File: config.mk
export PLATFORM = asap7
export DESIGN_NAME = my_button_cmd_unit_flat
export DESIGN_NICKNAME = d
export VERILOG_FILES = /design/src/rtl/my_button_cmd_unit_pkg.sv /design/src/rtl/my_button_cmd_unit_if.sv /design/src/rtl/my_cmd_fifo.sv /design/src/rtl/my_button_cmd_unit.sv /design/src/flat_wrapper.sv
export SDC_FILE = /design/constraint.sdc
export NUM_CORES = 1
export LEC_CHECK = 0
export BUFFER_PORTS_ARGS = -buffer_cell BUFx2_ASAP7_75t_R
export CAP_MARGIN = 10
export CORE_MARGIN = 1
export CORE_UTILIZATION = 40
export CORNER = BC
export DETAILED_ROUTE_END_ITERATION = 7
export PLACE_DENSITY = 0.63
export SYNTH_ARGS = -nofsm -noshare
export SYNTH_HDL_FRONTEND = slang
export SYNTH_SLANG_ARGS = --single-unit
File: constraint.sdc
# times in ps, capacitances in fF
create_clock -name clk -period 488 [get_ports clk]
set_clock_uncertainty 15 [all_clocks]
set_input_delay 48.8 -clock clk [delete_from_list [all_inputs] [get_ports clk]]
set_output_delay 48.8 -clock clk [all_outputs]
set_load 2 [all_outputs]
File: src/rtl/my_button_cmd_unit_pkg.sv
// Shared command codes and entry sizing for the button command front-end.
// Codes feed my_associative_buffer control decoding.
package my_button_cmd_unit_pkg;

    typedef enum logic [2:0] {
        CMD_NOP  = 3'd0,
        CMD_INCR = 3'd1,
        CMD_LOAD = 3'd2,
        CMD_CLR  = 3'd3
    } cmd_code_e;

    localparam int DEF_BUTTON_NUMBER = 3;
    localparam int DEF_CMD_WIDTH     = 3;
    localparam int DEF_KEY_WIDTH     = 4;
    localparam int DEF_DATA_WIDTH    = 2;

    function automatic int entry_width(input int cw, input int kw, input int dw);
        return cw + kw + dw;
    endfunction

endpackage

File: src/rtl/my_button_cmd_unit_if.sv
// Command stream from the button front-end to its consumer.
// valid/ready handshake with code, key and data payload.
interface my_button_cmd_unit_if #(
    parameter int CMD_WIDTH  = 3,
    parameter int KEY_WIDTH  = 4,
    parameter int DATA_WIDTH = 2
);
    logic                  cmd_valid;
    logic                  cmd_ready;
    logic [CMD_WIDTH-1:0]  cmd_code;
    logic [KEY_WIDTH-1:0]  cmd_key;
    logic [DATA_WIDTH-1:0] cmd_data;

    modport master (
        output cmd_valid,
        output cmd_code,
        output cmd_key,
        output cmd_data,
        input  cmd_ready
    );

    modport slave (
        input  cmd_valid,
        input  cmd_code,
        input  cmd_key,
        input  cmd_data,
        output cmd_ready
    );
endinterface

File: src/rtl/my_cmd_fifo.sv
// First-word-fall-through FIFO with full/empty/level.
// A push into a full FIFO is accepted only when a pop frees a slot that cycle.
module my_cmd_fifo #(
    parameter int WIDTH      = 9,
    parameter int DEPTH_LOG2 = 2
) (
    input  logic                clk,
    input  logic                rst,
    input  logic                push,
    input  logic [WIDTH-1:0]    din,
    input  logic                pop,
    output logic [WIDTH-1:0]    dout,
    output logic                full,
    output logic                empty,
    output logic [DEPTH_LOG2:0] level
);
    localparam int DEPTH = 1 << DEPTH_LOG2;
    localparam int LW    = DEPTH_LOG2 + 1;

    logic [WIDTH-1:0]      mem [DEPTH];
    logic [DEPTH_LOG2-1:0] wr_ptr;
    logic [DEPTH_LOG2-1:0] rd_ptr;
    logic                  do_push;
    logic                  do_pop;

    assign empty   = (level == '0);
    assign full    = (level == LW'(DEPTH));
    assign do_pop  = pop & ~empty;
    assign do_push = push & (~full | do_pop);
    // Output forced to zero while empty so stale storage never leaks out
    assign dout    = empty ? '0 : mem[rd_ptr];

    always_ff @(posedge clk or posedge rst) begin
        if (rst) begin
            wr_ptr <= '0;
            rd_ptr <= '0;
            level  <= '0;
        end else begin
            if (do_push) wr_ptr <= wr_ptr + 1'b1;
            if (do_pop)  rd_ptr <= rd_ptr + 1'b1;
            level <= level + LW'(do_push) - LW'(do_pop);
        end
    end

    always_ff @(posedge clk) begin
        if (do_push) mem[wr_ptr] <= din;
    end

endmodule

File: src/rtl/my_button_cmd_unit.sv
// Buttons -> sync/debounce -> edge -> priority -> command FIFO.
// MY_BUTTON_CMD_UNIT_AUTOREPEAT_EN adds periodic repeat events while held.
module my_button_cmd_unit
    import my_button_cmd_unit_pkg::*;
#(
    parameter int BUTTON_NUMBER   = DEF_BUTTON_NUMBER,
    parameter int CMD_WIDTH       = DEF_CMD_WIDTH,
    parameter int KEY_WIDTH       = DEF_KEY_WIDTH,
    parameter int DATA_WIDTH      = DEF_DATA_WIDTH,
    parameter int DEBOUNCE_LOG2   = 4,
    parameter int FIFO_DEPTH_LOG2 = 2,
    parameter int REPEAT_LOG2     = 20
) (
    input  logic                       clk,
    input  logic                       rst,
    input  logic [BUTTON_NUMBER-1:0]   buttons,
    input  logic [KEY_WIDTH-1:0]       key_input,
    input  logic [DATA_WIDTH-1:0]      data_input,
    my_button_cmd_unit_if.master       cmd,
    output logic [FIFO_DEPTH_LOG2:0]   fifo_level,
    output logic                       overflow,
    input  logic                       clr_overflow
);
    localparam int EW = entry_width(CMD_WIDTH, KEY_WIDTH, DATA_WIDTH);

    if ((1 << CMD_WIDTH) <= BUTTON_NUMBER || REPEAT_LOG2 < 1) begin : g_cfg_err
        $error("my_button_cmd_unit: invalid parameter set");
    end

    logic [BUTTON_NUMBER-1:0] sync1;
    logic [BUTTON_NUMBER-1:0] sync2;
    logic [BUTTON_NUMBER-1:0] stable;
    logic [BUTTON_NUMBER-1:0] stable_d;
    logic [BUTTON_NUMBER-1:0] flip;
    logic [BUTTON_NUMBER-1:0] rise;
    logic [BUTTON_NUMBER-1:0] rpt;
    logic [BUTTON_NUMBER-1:0] evt;
    logic [CMD_WIDTH-1:0]     code;
    logic [CMD_WIDTH-1:0]     ev_code;
    logic                     ev_vld;
    logic [EW-1:0]            fifo_din;
    logic [EW-1:0]            fifo_dout;
    logic                     full;
    logic                     empty;
    logic                     pop;
    logic                     drop;

    always_ff @(posedge clk or posedge rst) begin
        if (rst) begin
            sync1    <= '0;
            sync2    <= '0;
            stable   <= '0;
            stable_d <= '0;
        end else begin
            sync1    <= buttons;
            sync2    <= sync1;
            stable   <= stable ^ flip;
            stable_d <= stable;
        end
    end

    for (genvar i = 0; i < BUTTON_NUMBER; i++) begin : g_btn
        logic [DEBOUNCE_LOG2-1:0] cnt;

        // Flip once the disagreement has lasted the full window
        assign flip[i] = (sync2[i] != stable[i]) && (cnt == '1);

        always_ff @(posedge clk or posedge rst) begin
            if (rst) begin
                cnt <= '0;
            end else if (sync2[i] == stable[i] || flip[i]) begin
                cnt <= '0;
            end else begin
                cnt <= cnt + 1'b1;
            end
        end

`ifdef MY_BUTTON_CMD_UNIT_AUTOREPEAT_EN
        logic [REPEAT_LOG2-1:0] rcnt;

        // Counts held cycles after the rise cycle; fires each full period
        assign rpt[i] = stable[i] & stable_d[i] & (rcnt == '1);

        always_ff @(posedge clk or posedge rst) begin
            if (rst) begin
                rcnt <= '0;
            end else if (stable[i] & stable_d[i]) begin
                rcnt <= rcnt + 1'b1;
            end else begin
                rcnt <= '0;
            end
        end
`else
        assign rpt[i] = 1'b0;
`endif
    end

    assign rise = stable & ~stable_d;
    assign evt  = rise | rpt;

    always_comb begin
        code = CMD_WIDTH'(CMD_NOP);
        for (int i = 0; i < BUTTON_NUMBER; i++) begin
            if (evt[i]) code = CMD_WIDTH'(i + 1);
        end
    end

    always_ff @(posedge clk or posedge rst) begin
        if (rst) begin
            ev_vld  <= 1'b0;
            ev_code <= '0;
        end else begin
            ev_vld  <= |evt;
            ev_code <= code;
        end
    end

    assign fifo_din = {ev_code, key_input, data_input};
    assign pop      = ~empty & cmd.cmd_ready;
    assign drop     = ev_vld & full & ~pop;

    my_cmd_fifo #(
        .WIDTH      (EW),
        .DEPTH_LOG2 (FIFO_DEPTH_LOG2)
    ) u_fifo (
        .clk   (clk),
        .rst   (rst),
        .push  (ev_vld),
        .din   (fifo_din),
        .pop   (pop),
        .dout  (fifo_dout),
        .full  (full),
        .empty (empty),
        .level (fifo_level)
    );

    assign cmd.cmd_valid = ~empty;
    assign {cmd.cmd_code, cmd.cmd_key, cmd.cmd_data} = fifo_dout;

    // A drop in the same cycle as a clear leaves the flag set
    always_ff @(posedge clk or posedge rst) begin
        if (rst) begin
            overflow <= 1'b0;
        end else if (drop) begin
            overflow <= 1'b1;
        end else if (clr_overflow) begin
            overflow <= 1'b0;
        end
    end

endmodule

File: src/flat_wrapper.sv
// flat-port wrapper written by rule: the top's interface ports become plain ports
module my_button_cmd_unit_flat import my_button_cmd_unit_pkg::*;
#(
    parameter int BUTTON_NUMBER   = DEF_BUTTON_NUMBER,
    parameter int CMD_WIDTH       = DEF_CMD_WIDTH,
    parameter int KEY_WIDTH       = DEF_KEY_WIDTH,
    parameter int DATA_WIDTH      = DEF_DATA_WIDTH,
    parameter int DEBOUNCE_LOG2   = 4,
    parameter int FIFO_DEPTH_LOG2 = 2,
    parameter int REPEAT_LOG2     = 20
)
  (clk, rst, buttons, key_input, data_input, fifo_level, overflow, clr_overflow, cmd_cmd_valid, cmd_cmd_code, cmd_cmd_key, cmd_cmd_data, cmd_cmd_ready);
  my_button_cmd_unit_if #(.CMD_WIDTH(CMD_WIDTH), .KEY_WIDTH(KEY_WIDTH), .DATA_WIDTH(DATA_WIDTH)) cmd_i ();
  input  logic clk;
  input  logic rst;
  input  logic [BUTTON_NUMBER-1:0] buttons;
  input  logic [KEY_WIDTH-1:0] key_input;
  input  logic [DATA_WIDTH-1:0] data_input;
  output logic [FIFO_DEPTH_LOG2:0] fifo_level;
  output logic overflow;
  input  logic clr_overflow;
  output wire logic [$bits(cmd_i.cmd_valid)-1:0] cmd_cmd_valid;
  output wire logic [$bits(cmd_i.cmd_code)-1:0] cmd_cmd_code;
  output wire logic [$bits(cmd_i.cmd_key)-1:0] cmd_cmd_key;
  output wire logic [$bits(cmd_i.cmd_data)-1:0] cmd_cmd_data;
  input wire logic [$bits(cmd_i.cmd_ready)-1:0] cmd_cmd_ready;
  assign cmd_cmd_valid = cmd_i.cmd_valid;
  assign cmd_cmd_code = cmd_i.cmd_code;
  assign cmd_cmd_key = cmd_i.cmd_key;
  assign cmd_cmd_data = cmd_i.cmd_data;
  assign cmd_i.cmd_ready = cmd_cmd_ready;
  my_button_cmd_unit #(.BUTTON_NUMBER(BUTTON_NUMBER), .CMD_WIDTH(CMD_WIDTH), .KEY_WIDTH(KEY_WIDTH), .DATA_WIDTH(DATA_WIDTH), .DEBOUNCE_LOG2(DEBOUNCE_LOG2), .FIFO_DEPTH_LOG2(FIFO_DEPTH_LOG2), .REPEAT_LOG2(REPEAT_LOG2)) u_core (.clk(clk), .rst(rst), .buttons(buttons), .key_input(key_input), .data_input(data_input), .cmd(cmd_i), .fifo_level(fifo_level), .overflow(overflow), .clr_overflow(clr_overflow));
endmodule
File: asap7_excerpts/config.mk
# Excerpt of asap7/config.mk
# A value set with ?= is a default, which the design's own settings replace.
export DONT_USE_CELLS          = *x1p*_ASAP7* *xp*_ASAP7*
export DONT_USE_CELLS          += SDF* ICG*
export PLACE_DENSITY ?= 0.60
export MIN_ROUTING_LAYER       ?= M2
export MIN_CLK_ROUTING_LAYER   ?= M4
export MAX_ROUTING_LAYER       ?= M7
File: asap7_excerpts/tech.lef
# Excerpt of asap7/lef/asap7_tech_1x_201209.lef
LAYER M1
  TYPE ROUTING ;
  DIRECTION VERTICAL ;
  PITCH 0.036 ;
  WIDTH 0.018 ;
END M1
LAYER M2
  TYPE ROUTING ;
  DIRECTION HORIZONTAL ;
  WIDTH 0.018 ;
  PITCH 0.045 0.036 ;
END M2
LAYER M3
  TYPE ROUTING ;
  DIRECTION VERTICAL ;
  PITCH 0.036 ;
  WIDTH 0.018 ;
END M3
LAYER M4
  TYPE ROUTING ;
  DIRECTION HORIZONTAL ;
  PITCH 0.048 ;
  WIDTH 0.024 ;
END M4
LAYER M5
  TYPE ROUTING ;
  DIRECTION VERTICAL ;
  PITCH 0.048 ;
  WIDTH 0.024 ;
END M5
LAYER M6
  TYPE ROUTING ;
  DIRECTION HORIZONTAL ;
  PITCH 0.064 ;
  WIDTH 0.032 ;
END M6
LAYER M7
  TYPE ROUTING ;
  DIRECTION VERTICAL ;
  PITCH 0.064 ;
  WIDTH 0.032 ;
  TYPE ROUTING ;
  DIRECTION VERTICAL ;
END M7
# Excerpt of asap7/lef/asap7sc7p5t_28_R_1x_220121a.lef
SITE asap7sc7p5t
  CLASS CORE ;
  SIZE 0.054 BY 0.270 ;
END asap7sc7p5t
File: asap7_excerpts/setRC.tcl
# Excerpt of asap7/setRC.tcl
# kohm/um and fF/um, for estimates until the routed wires are extracted.
set_layer_rc -layer M2 -resistance 4.62311E-02 -capacitance 1.84542E-01
set_layer_rc -layer M3 -resistance 3.63251E-02 -capacitance 1.53955E-01
set_layer_rc -layer M4 -resistance 2.03083E-02 -capacitance 1.89434E-01
set_layer_rc -layer M5 -resistance 1.93005E-02 -capacitance 1.71593E-01
set_layer_rc -layer M6 -resistance 1.18619E-02 -capacitance 1.76146E-01
set_layer_rc -layer M7 -resistance 1.25311E-02 -capacitance 1.47030E-01
set_wire_rc -signal -resistance 3.23151E-02 -capacitance 1.73323E-01
set_wire_rc -clock -resistance 5.13971E-02 -capacitance 1.44549E-01
File: asap7_excerpts/cells.lib
/* Excerpt of the cell library that the flow read, with its values unchanged. It holds, for a
   selection of cell families, the type with the most instances after synthesis (run 1). It also
   covers part of the worst setup path after synthesis (run 1). Delay tables are given for some arcs
   of that path, cut to the rows and columns near its slews and loads. Units and nominal conditions,
   the same in each file, are given once. Other cells, attributes and tables are omitted. */
/* asap7/lib/NLDM/asap7sc7p5t_INVBUF_RVT_FF_nldm_220122.lib.gz */
library (asap7sc7p5t_INVBUF_RVT_FF_nldm_211120) {
  delay_model : table_lookup;
  capacitive_load_unit (1,ff);
  leakage_power_unit : "1pW";
  time_unit : "1ps";
  voltage_unit : "1V";
  nom_temperature : 0;
  nom_voltage : 0.77;
  operating_conditions (PVT_0P77V_0C) {
    process : 1;
    temperature : 0;
    voltage : 0.77;
  }
  lu_table_template (delay_template_7x7_x1) {
    variable_1 : input_net_transition;
    variable_2 : total_output_net_capacitance;
  }
  cell (BUFx3_ASAP7_75t_R) {
    area : 0.08748;
    pin (Y) {
      direction : output;
      function : "A";
      timing () {
        related_pin : "A";
        timing_sense : positive_unate;
        timing_type : combinational;
        cell_fall (delay_template_7x7_x1) {
          index_1 ("10, 20");
          index_2 ("5.76, 11.52");
          values ( \
            "18.1104, 22.91", \
            "21.196, 26.0084" \
          );
        }
      }
    }
    pin (A) {
      direction : input;
      capacitance : 0.693513;
    }
  }
  cell (INVx1_ASAP7_75t_R) {
    area : 0.04374;
    leakage_power () {
      value : 32.6162;
    }
    pin (Y) {
      direction : output;
      function : "!A";
    }
    pin (A) {
      direction : input;
      capacitance : 0.683716;
    }
  }
}
/* asap7/lib/NLDM/asap7sc7p5t_SIMPLE_RVT_FF_nldm_211120.lib.gz */
library (asap7sc7p5t_SIMPLE_RVT_FF_nldm_250407) {
  lu_table_template (delay_template_7x7) {
    variable_1 : input_net_transition;
    variable_2 : total_output_net_capacitance;
  }
  cell (AND3x1_ASAP7_75t_R) {
    area : 0.08748;
    pin (Y) {
      direction : output;
      function : "(A * B * C)";
      timing () {
        related_pin : "C";
        timing_sense : positive_unate;
        timing_type : combinational;
        cell_rise (delay_template_7x7) {
          index_1 ("20, 40");
          index_2 ("0.72, 1.44, 2.88");
          values ( \
            "19.0026, 21.6116, 26.0782", \
            "20.7297, 23.4116, 27.9541" \
          );
        }
      }
    }
    pin (A) {
      direction : input;
      capacitance : 0.653322;
    }
    pin (B) {
      direction : input;
      capacitance : 0.612447;
    }
    pin (C) {
      direction : input;
      capacitance : 0.645417;
    }
  }
  cell (NAND2x1_ASAP7_75t_R) {
    area : 0.08748;
    cell_leakage_power : 73.0228;
    leakage_power () {
      value : 73.0228;
    }
    pin (Y) {
      direction : output;
      function : "(!A) + (!B)";
      timing () {
        related_pin : "B";
        timing_sense : negative_unate;
        timing_type : combinational;
        cell_rise (delay_template_7x7) {
          index_1 ("5, 10, 20");
          index_2 ("1.44, 2.88, 5.76");
          values ( \
            "8.31209, 12.2772, 19.9626", \
            "9.91639, 13.8902, 21.6295", \
            "12.84, 17.2648, 25.0184" \
          );
        }
      }
    }
    pin (A) {
      direction : input;
      capacitance : 1.07898;
    }
    pin (B) {
      direction : input;
      capacitance : 1.08055;
    }
  }
  cell (XNOR2x2_ASAP7_75t_R) {
    area : 0.16038;
    pin (Y) {
      direction : output;
      function : "(A * B) + (!A * !B)";
      timing () {
        related_pin : "B";
        timing_sense : non_unate;
        timing_type : combinational;
        cell_rise (delay_template_7x7) {
          index_1 ("5, 10, 20, 40");
          index_2 ("1.44, 2.88, 5.76");
          values ( \
            "20.2804, 22.5535, 26.6155", \
            "21.748, 24.0141, 28.081", \
            "24.3823, 26.647, 30.717", \
            "27.984, 30.251, 34.3231" \
          );
        }
      }
    }
    pin (A) {
      direction : input;
      capacitance : 1.08224;
    }
    pin (B) {
      direction : input;
      capacitance : 1.01434;
    }
  }
}
/* asap7/lib/NLDM/asap7sc7p5t_SEQ_RVT_FF_nldm_220123.lib */
library (asap7sc7p5t_SEQ_RVT_FF_nldm_220123) {
  cell (DFFASRHQNx1_ASAP7_75t_R) {
    area : 0.37908;
    leakage_power () {
      value : 190.671;
    }
    pin (QN) {
      direction : output;
      function : "IQN";
    }
    pin (CLK) {
      direction : input;
      capacitance : 0.503152;
    }
    pin (D) {
      direction : input;
      capacitance : 0.623429;
    }
    pin (RESETN) {
      direction : input;
      capacitance : 0.802909;
    }
    pin (SETN) {
      direction : input;
      capacitance : 1.16446;
    }
    ff (IQN,IQNN) {
      clear : "!SETN";
      clocked_on : "CLK";
      next_state : "!D";
      preset : "!RESETN";
    }
  }
}
Word-level counts from Yosys, hierarchy flattened
Memory sizes are Yosys's and may differ from the RTL's. Cells that the tools add are included.

$add $sub $neg: 7. Mux-type cells: 11. Equal/unequal tests: 10. Reductions and logical operators: 9. Bitwise gates (word level): 12.

Operator list (count): $add 4x1->4 const B (3); $eq 4x4->1 const B (3); $mux 4 (3); $mux 9 (1); $and 1x1->1 (5); $mux 1 (5); $add 2x1->2 const B (2); $mux 2 (2); $add 3x1->3 (1); $and 3x3->3 (1); $eq 1x1->1 (3); $eq 3x3->1 const B (1); $logic_and 1x1->1 (3); $logic_not 3->1 (1); $logic_or 1x1->1 (3); $ne 1x1->1 (3); $not 1->1 (3); $not 3->3 (1); $reduce_or 3->1 (1); $sub 3x1->3 (1); $xor 3x3->3 (1); $reduce_bool 2->1 (1); $or 1x1->1 (1).

Memories kept: 1. Output and inout port bits: 14. RAM bits: 32. Input bits: 13. Word-level logic and storage cells: 63. Register bits after elaboration: 35.

Memory list: u_core.u_fifo.mem (depth 4, bits a word 8, read ports 1, clocked after Yosys merged registers in 0, wr ports 1, RTL line my_cmd_fifo.sv:20) `logic [WIDTH-1:0] mem [DEPTH];`.

Depth between registers and ports, before layout
Gate-level depths: netlist (run 1).

Depth in word-level cells: 8. Gate-level depth with buffers: 8.

By module
A second synthesis (run 1) with hierarchy kept.

Cells, all modules: 320. Area, all modules: 47.881 µm².

Modules (own cells, without submodules): my_cmd_fifo (cells each 232, seq. area each 13.151 µm², times used 1, area each 31.959 µm²); my_button_cmd_unit (cells each 88, seq. area each 10.614 µm², times used 1, area each 15.921 µm²).

Least setup slack after synthesis (run 1)
Ideal clock, no wire load.

Kind: register to register. Start: register u_core.u_fifo.level[1]. End: register u_core.u_fifo.level[2]. Data arrival time: 197.3 ps. Slack: 261.1 ps. Cell stages (with the launch flop): 9. Cell sequence: DFFASRHQNx1 -> BUFx3 -> AND2x2 -> NAND2x1 -> BUFx2 -> AND3x1 -> FAx1 -> XNOR2x2 -> XNOR2x2.

Word-level cells in the longest chain between the ends: 8. Elaborated cells between the ends (all ways): 10. Classes of those cells: add/sub: 2; eq/ne: 1; bitwise: 6; reduce/logical: 1.

Ends and longest elaborated chain: start: declaration (RTL line my_cmd_fifo.sv:15) `output logic [DEPTH_LOG2:0] level`; start signal: assignment (RTL line my_cmd_fifo.sv:41) `level <= level + LW'(do_push) - LW'(do_pop);`; $logic_not 3->1 * (RTL line my_cmd_fifo.sv:26) `assign empty = (level == '0);`; $not 1->1 *; net cmd_cmd_valid (RTL line flat_wrapper.sv:22) `output wire logic [$bits(cmd_i.cmd_valid)-1:0] cmd_cmd_valid;`; $and 1x1->1 (RTL line my_button_cmd_unit.sv:119) `assign pop = ~empty & cmd.cmd_ready;`; $and 1x1->1 * (RTL line my_cmd_fifo.sv:28) `assign do_pop = pop & ~empty;`; $or 1x1->1 (RTL line my_cmd_fifo.sv:29) `assign do_push = push & (~full | do_pop);`; $and 1x1->1 (RTL line my_cmd_fifo.sv:29); $add 3x1->3 (RTL line my_cmd_fifo.sv:41); $sub 3x1->3 * (RTL line my_cmd_fifo.sv:41).

The timed path passes the listed nets; every way through them passes the cells marked *. A chain may end at the register's enable or synchronous reset.

Worst setup path in the final report (run 1)
Start: register u_core.u_fifo.rd_ptr[1]. End: output port cmd_cmd_key[3].

Word-level cells in the longest chain between the ends: 2.

Ends and longest elaborated chain: start: declaration (RTL line my_cmd_fifo.sv:22) `logic [DEPTH_LOG2-1:0] rd_ptr;`; start signal: assignment (RTL line my_cmd_fifo.sv:40) `if (do_pop) rd_ptr <= rd_ptr + 1'b1;`; $mem_v2 4x8; $mux 9 (RTL line my_cmd_fifo.sv:31) `assign dout = empty ? '0 : mem[rd_ptr];`; end: declaration (RTL line flat_wrapper.sv:24) `output wire logic [$bits(cmd_i.cmd_key)-1:0] cmd_cmd_key;`.

No other way between the ends.

The excerpt's cells in the synthesized netlist (run 1)
Instances and area: INVx1 (count 43, total area 1.881 µm²); NAND2x1 (count 38, total area 3.324 µm²); DFFASRHQNx1 (count 35, total area 13.268 µm²); AND3x1 (count 16, total area 1.400 µm²); XNOR2x2 (count 4, total area 0.642 µm²); BUFx3 (count 1, total area 0.087 µm²); other types (22) (count 171, total area 24.013 µm²); total (count 308, total area 44.615 µm²).

Slew, load and delay along the worst setup path after synthesis (run 1)
Ideal clock, no wire load.

Kind: register to register. Launch clock arrival: 0.0 ps.

Arc by arc: DFFASRHQNx1 (timing arc CLK to QN, edge in and out rise to fall, slew at the input 0.0 ps, fanout 1, load 0.69 fF, arc delay 34.8 ps, output arrival 34.8 ps); BUFx3 (timing arc A to Y, edge in and out fall to fall, slew at the input 14.2 ps, fanout 7, load 6.24 fF, arc delay 19.8 ps, output arrival 54.6 ps); AND2x2 (timing arc B to Y, edge in and out fall to fall, slew at the input 13.6 ps, fanout 4, load 2.77 fF, arc delay 18.8 ps, output arrival 73.4 ps); NAND2x1 (timing arc B to Y, edge in and out fall to rise, slew at the input 10.9 ps, fanout 3, load 2.31 fF, arc delay 12.6 ps, output arrival 86.0 ps); BUFx2 (timing arc A to Y, edge in and out rise to rise, slew at the input 19.0 ps, fanout 10, load 7.74 fF, arc delay 25.9 ps, output arrival 111.9 ps); AND3x1 (timing arc C to Y, edge in and out rise to rise, slew at the input 25.9 ps, fanout 1, load 2.24 fF, arc delay 24.6 ps, output arrival 136.6 ps); FAx1 (timing arc B to CON, edge in and out rise to fall, slew at the input 18.0 ps, fanout 1, load 0.92 fF, arc delay 16.7 ps, output arrival 153.3 ps); XNOR2x2 (timing arc B to Y, edge in and out fall to rise, slew at the input 21.9 ps, fanout 1, load 1.01 fF, arc delay 24.1 ps, output arrival 177.4 ps); XNOR2x2 (timing arc B to Y, edge in and out rise to rise, slew at the input 8.1 ps, fanout 1, load 0.62 fF, arc delay 19.9 ps, output arrival 197.3 ps).

Data arrival time: 197.3 ps. Required time: 458.3 ps. Slack: 261.1 ps.

==> flow_summary.ini, run 1 <==
[logic_synthesis]
post_synth_num_cell_types = 28
post_synth_inst_count = 308
synth.yosys.seq_area_share = 0.507
synth_top_area_share = 0.297
synth_area_leader_cell = DFFASRHQNx1_ASAP7_75t_R
postSynth.asyncResetShare = 0.522
post_synth.cell_area_avg_um2 = 0.145
synth_top_flop_cell = DFFASRHQNx1_ASAP7_75t_R
synthTopCellsByCount = INVx1_ASAP7_75t_R, NAND2x1_ASAP7_75t_R, DFFASRHQNx1_ASAP7_75t_R, DFFHQNx1_ASAP7_75t_R
synth_area_leaders = DFFASRHQNx1_ASAP7_75t_R, DFFHQNx1_ASAP7_75t_R, NAND2x1_ASAP7_75t_R
synth.ff_latch_count = 67
most_repeated_cell_in_the_gate_level_netlist_after_synthesis = INVx1_ASAP7_75t_R
synthesis.yosys.warnings = 1
mappedNetlistArea_um2 = 44.6

[clock_tree]
htreeDepth = 3
total_of_hold_buffers_inserted_after_clock_tree_synthesis = 6
max-clock-path-buffers = 2
cts_sinks = 67
cell_chosen_for_the_clock_root = BUFx2_ASAP7_75t_R
postCtsSetupBuffers = 0
tritoncts = done
clock_latency_of_the_later_clocked_register_in_the_worst_skew_pair_ps = 46
postCtsResizedCells = 0
tritoncts.num_buffers = 9
worst_setup_hold_path_clk_slew_ps = 24

[critical_path]
crit-reg2reg-launch = u_core.u_fifo.level[1]
launch_point_of_the_critical_path = u_core.u_fifo.rd_ptr[1]
r2r_cells = 6
timing.reg2reg.setup_slack_ps = 242
critPathCaptureType = output port
timing.setup.critical_path_class = flip-flop to output port
end_of_the_critical_path = cmd_cmd_key[3]
cp_data_required_time_ps = 424
cp-start-kind = flip-flop
cp_max_fo = 33
worst-endpoint-arrival_ps = 255
rr_endpoint = u_core.u_fifo.level[2]

[cells_and_area]
area_delta_synth_final_pct = 12.1
nNetsFinal = 381
post_route_cells_drive_above_1_share = 0.309
antenna-diode-count = 0

[sta]
hold_violations = 0
slew-limit-headroom = 0.327
hold_slack_ps = 3.81
fmaxAchievable_mhz = 3140
grt_setup_unrepaired = false
period_utilization = 0.653
report.final.slew_viol_count = 0
setup_ws_ps = 170
final_total_negative_setup_slack_ps = 0
worst_slew_pin_slew_ps = 215
final_critical_period_ps = 318
timing.final.setup_violations = 0

[power]
cellPowerDensity_nw_per_um2 = 11400
p_total_mw = 0.569
ir_drop_mv = 5.18
power_leakage_nw = 26.4

[grt]
first_global_vias = 2420
grt_pass1_wl_um = 1080
grt_start_max_net_pins = 36
grt_remaining_overflow = 0
grt_usage = 0.0518

[drt]
iter_0_drt_violations = 42
postRouteWirelength_um = 648
detail_route.vias_per_cell = 5.84
routedWlPerCell_um = 1.45
drt-pass1-iter-count = 3
antenna_left = 0
drc = 0
vias = 2617

[run_status]
outcome = completed

[placement]
placement.io_buffers = 25
place_hpwl_um = 441
place_ws_ps = 221
gp_congestion = 0.521

[die]
die_h_um = 12.6
initial_utilization = 0.413
floorplan.die_area_um2 = 158
i_o_pin_count = 27
placementRows = 38
core_region_area_um2 = 108
floorplan.die.width_um = 12.6

[hold_path]
hold_path_class = input port to flip-flop

[run]
timing.max_cap.violations = 0
==> through the flow <==
step,util,cell area (µm²),std cells
after floorplan,-,46.1,342
after global placement,0.443,47.9,425
after detailed placement,0.443,47.9,425
after CTS,0.462,50.0,447
after global routing,0.463,50.0,448
final,0.463,50.0,448
==> critical path, stage by stage (launching register included) <==
cell                     delay (ps)
DFFASRHQNx1_ASAP7_75t_R         118
OA211x2_ASAP7_75t_R              52
OA21x2_ASAP7_75t_R               18
BUFx2_ASAP7_75t_R                15
==> cell type report <==
cell class                 instances  area [µm²]
fill                             565        58.0
sequential                        67        22.6
multi-input combinational        178        17.8
timing repair buffer              32        2.33
tap                               76        2.22
inverter                          43        1.88
clock buffer                      16        1.63
tie                               36        1.57
==> registers in the layout (all words and copies together), names as in the netlist <==
| signal | flops |
|---|---|
| u_core.sync2 | 3 |
| u_core.sync1 | 3 |
| u_core.u_fifo.rd_ptr | 2 |
| u_core.ev_vld | 1 |
| u_core.stable | 3 |
| u_core.u_fifo.mem | 32 |
| u_core.u_fifo.wr_ptr | 2 |
| u_core.u_fifo.level | 3 |
| u_core.ev_code | 2 |
| u_core.overflow | 1 |
| u_core.g_btn.cnt | 12 |
| u_core.stable_d | 3 |
==> report_power, final <==
group,switching [mW],internal [mW]
registers,0.0385,0.195
clock network,0.0709,0.0729
logic,0.0758,0.116
==> per-layer routing <==
layer / up-vias / wire, µm / track usage
M1: 1065 / - / -
M2: 1452 / 279 / 0.113
M3: 78 / 319 / 0.103
M4: 22 / 30 / 0.0227
M5: 0 / 18 / 0.0155
M6: 0 / 0 / 0
M7: - / 0 / 0
==> cell families (layout without fill, tap and decap cells) <==
group | count (synthesis) | after routing | synth area share
DFF | 67 | 67 | 0.507
buffers and inverters | 61 | 91 | 0.0928
AOI/OAI and AO/OA | 77 | 77 | 0.178
adders and majority gates | 1 | 1 | 0.00458
and+or+nand+nor | 89 | 89 | 0.176
xor gates and xnor gates | 11 | 11 | 0.0395
other | 2 | 36 | 0.00196
==> cell usage in the layout, fill, tap and decap left out, types with 2 or more instances in the layout <==
cell | synthesis | routed
BUFx12_ASAP7_75t_R | 0 | 2
BUFx2_ASAP7_75t_R | 7 | 42
DFFHQNx1_ASAP7_75t_R | 32 | 32
OA21x2_ASAP7_75t_R | 24 | 24
AND3x1_ASAP7_75t_R | 16 | 16
XNOR2x2_ASAP7_75t_R | 4 | 4
AND2x2_ASAP7_75t_R | 7 | 7
NOR2x1_ASAP7_75t_R | 18 | 18
OR2x2_ASAP7_75t_R | 4 | 4
TIEHIx1_ASAP7_75t_R | 1 | 35
OA211x2_ASAP7_75t_R | 19 | 19
INVx1_ASAP7_75t_R | 43 | 43
NAND2x1_ASAP7_75t_R | 38 | 38
DFFASRHQNx1_ASAP7_75t_R | 35 | 35
AO32x1_ASAP7_75t_R | 2 | 2
OAI21x1_ASAP7_75t_R | 3 | 3
OR3x1_ASAP7_75t_R | 4 | 4
XOR2x2_ASAP7_75t_R | 7 | 7
AOI21x1_ASAP7_75t_R | 4 | 4
AO21x1_ASAP7_75t_R | 24 | 24
BUFx4f_ASAP7_75t_R | 1 | 3
==> worst min path at each step <==
stage	startpoint	slack, ps	cells past startpoint	endpoint
floorplan	u_core.sync1[0]	16	1	u_core.sync2[0]
global placement	u_core.sync1[0]	16	1	u_core.sync2[0]
detailed placement	u_core.sync1[0]	16	1	u_core.sync2[0]
CTS	clr_overflow	0.6	3	u_core.overflow
global route	key_input[2]	1	2	u_core.u_fifo.mem[2][4]
finish	data_input[1]	4	2	u_core.u_fifo.mem[2][1]
Note: power is estimated with default switching activity, not from simulation.
==> run 2, diff against run 1 <==
- PLACE_DENSITY: 0.63 -> 0.65
- clock period: 488 -> 285 ps (I/O delays scaled with it)
==> flow_summary.ini, run 2 (same netlist as run 1, synthesis figures left out) <==
[placement]
place_hpwl_um = 451
placement.io_buffers = 25
placedCellCount = 429
gp_congestion = 0.519

[drt]
antenna_left = 0
detail_route.vias_per_cell = 5.97
drt-pass1-iter-count = 2
m2_length_um = 283
postRouteWirelength_um = 689
m3_length_um = 340
vias = 2829
detailroute.wirelength.m4_um = 50
iter_0_drt_violations = 62
routedWlPerCell_um = 1.45
drc = 0

[die]
i_o_pin_count = 27
core_region_area_um2 = 108
floorplan.die.width_um = 12.6
placementRows = 38
floorplan.die_area_um2 = 158
die_h_um = 12.6
initial_utilization = 0.413

[power]
p_total_mw = 0.995
cellPowerDensity_nw_per_um2 = 19100
ir_drop_mv = 8.25
power_leakage_nw = 27.8

[clock_tree]
postCtsSetupBuffers = 0
max-clock-path-buffers = 2
clock_latency_of_the_later_clocked_register_in_the_worst_skew_pair_ps = 46
htreeDepth = 3
worst_setup_hold_path_clk_slew_ps = 25
tritoncts = done
cell_chosen_for_the_clock_root = BUFx2_ASAP7_75t_R
cts_sinks = 67
tritoncts.num_buffers = 9
postCtsResizedCells = 0

[sta]
period_utilization = 0.900
grt_setup_unrepaired = false
fmaxAchievable_mhz = 3900
timing.final.setup_violations = 0
report.final.slew_viol_count = 0
final_total_negative_setup_slack_ps = 0
final_critical_period_ps = 257
slew-limit-headroom = 0.659
worst_slew_pin_slew_ps = 109
hold_violations = 0

[cells_and_area]
final_common_cell = BUFx2_ASAP7_75t_R
regMostFlops = u_core.u_fifo.mem
layout_common_cells = BUFx2_ASAP7_75t_R, INVx1_ASAP7_75t_R, NAND2x1_ASAP7_75t_R
largest_registers = u_core.u_fifo.mem: 32 flops, u_core.g_btn.cnt: 12 flops
finish.cell_count_without_fillers = 474
antenna-diode-count = 0
area_delta_synth_final_pct = 16.7
post_route_cells_drive_above_1_share = 0.354
nFillCells = 549
nNetsFinal = 407
largest_register_ff_count = 32

[critical_path]
slowest_stage = DFFASRHQNx1_ASAP7_75t_R
worst-endpoint-arrival_ps = 213
cp_data_required_time_ps = 242
crit_path_max_incr_delay_ps = 61
launch_point_of_the_critical_path = u_core.u_fifo.rd_ptr[0]
crit-reg2reg-launch = u_core.u_fifo.level[1]
cp-start-kind = flip-flop
timing.critical_path.max_delay_family = flip-flops
critical_path_buf_inv_count = 2
cp_max_fo = 10
critPathCaptureType = output port
path_cells = INVx1 -> OA211x2 -> OA21x2 -> BUFx2
timing.setup.critical_path_class = flip-flop to output port

[grt]
grt_start_max_net_pins = 34
grt_pass1_wl_um = 1170
first_global_vias = 2574
grt_usage = 0.0559
grt_remaining_overflow = 0

[hold_path]
hold_path_class = input port to asynchronous set/reset pin

[run]
timing.max_cap.violations = 0

[run_status]
outcome = completed
==> run 2: stage by stage <==
| stage | util | worst slack, ps | cell area [µm²] | hold WS [ps] |
|---|---|---|---|---|
| after global placement | 0.446 | 74.7 | 48.2 | 14.6 |
| final | 0.482 | 28.4 | 52.1 | 1.42 |
| after CTS | 0.481 | 26.8 | 52.0 | 0.370 |
| after floorplan | - | 58.1 | 46.1 | 3.53 |
| after detailed placement | 0.446 | 70.2 | 48.2 | 14.6 |
| after global routing | 0.482 | 17.4 | 52.1 | 0.417 |
==> run 2: metal layers <==
layer / global-route usage / vias up / share of wire
M7: 0 / - / 0
M6: 0 / 0 / 0
M5: 0.0145 / 0 / 0.020
M4: 0.0242 / 21 / 0.073
M3: 0.110 / 129 / 0.49
M2: 0.125 / 1562 / 0.41
M1: - / 1117 / -
==> run 2: final cells by class <==
class                   instances  area (µm²)  share of cell area
clock buffers                  14        1.55              0.0297
clock inverters                 2       0.175             0.00336
inverters                      43        1.88              0.0361
multi-input cells             178        17.8               0.342
flip-flops and latches         67        22.6               0.434
well taps                      76        2.22              0.0426
tie cells                      36        1.57              0.0302
repair buffers                 58        4.29              0.0823
==> run 2: report_power, final <==
group          internal [mW]  switching, mW  leakage [nW]
sequential             0.334         0.0353          8.39
clock                  0.129          0.128          1.33
combinational          0.202          0.167          18.1
total                  0.665          0.331          27.8
==> run 2: final timing paths <==
| check | slack (ps) | to | cells past startpoint |
|---|---|---|---|
| max | 28 | cmd_cmd_code[0] | 4 |
| min | 1 | u_core.sync1[1] | 3 |
| max reg2reg | 66 | u_core.u_fifo.level[2] | 6 |
| min reg2reg | 17 | u_core.sync2[1] | 1 |
| max in group asynchronous | 188 | u_core.g_btn[0].cnt[3] | 4 |
| min in group clk | 2 | u_core.u_fifo.mem[0][2] | 4 |
==> run 2: worst register-to-register path, stage by stage, from the launching register on <==
cell and delay [ps]:
DFFASRHQNx1_ASAP7_75t_R 64, AND2x2_ASAP7_75t_R 28, NAND2x1_ASAP7_75t_R 12, AND3x1_ASAP7_75t_R 25, FAx1_ASAP7_75t_R 19, XNOR2x2_ASAP7_75t_R 25
XNOR2x2_ASAP7_75t_R 21
==> run 2: repair_timing <==
item,4_1_cts,5_1_grt
endpoints found under the hold margin,46,1
setup endpoints to repair,0,0
hold buffers,28,1
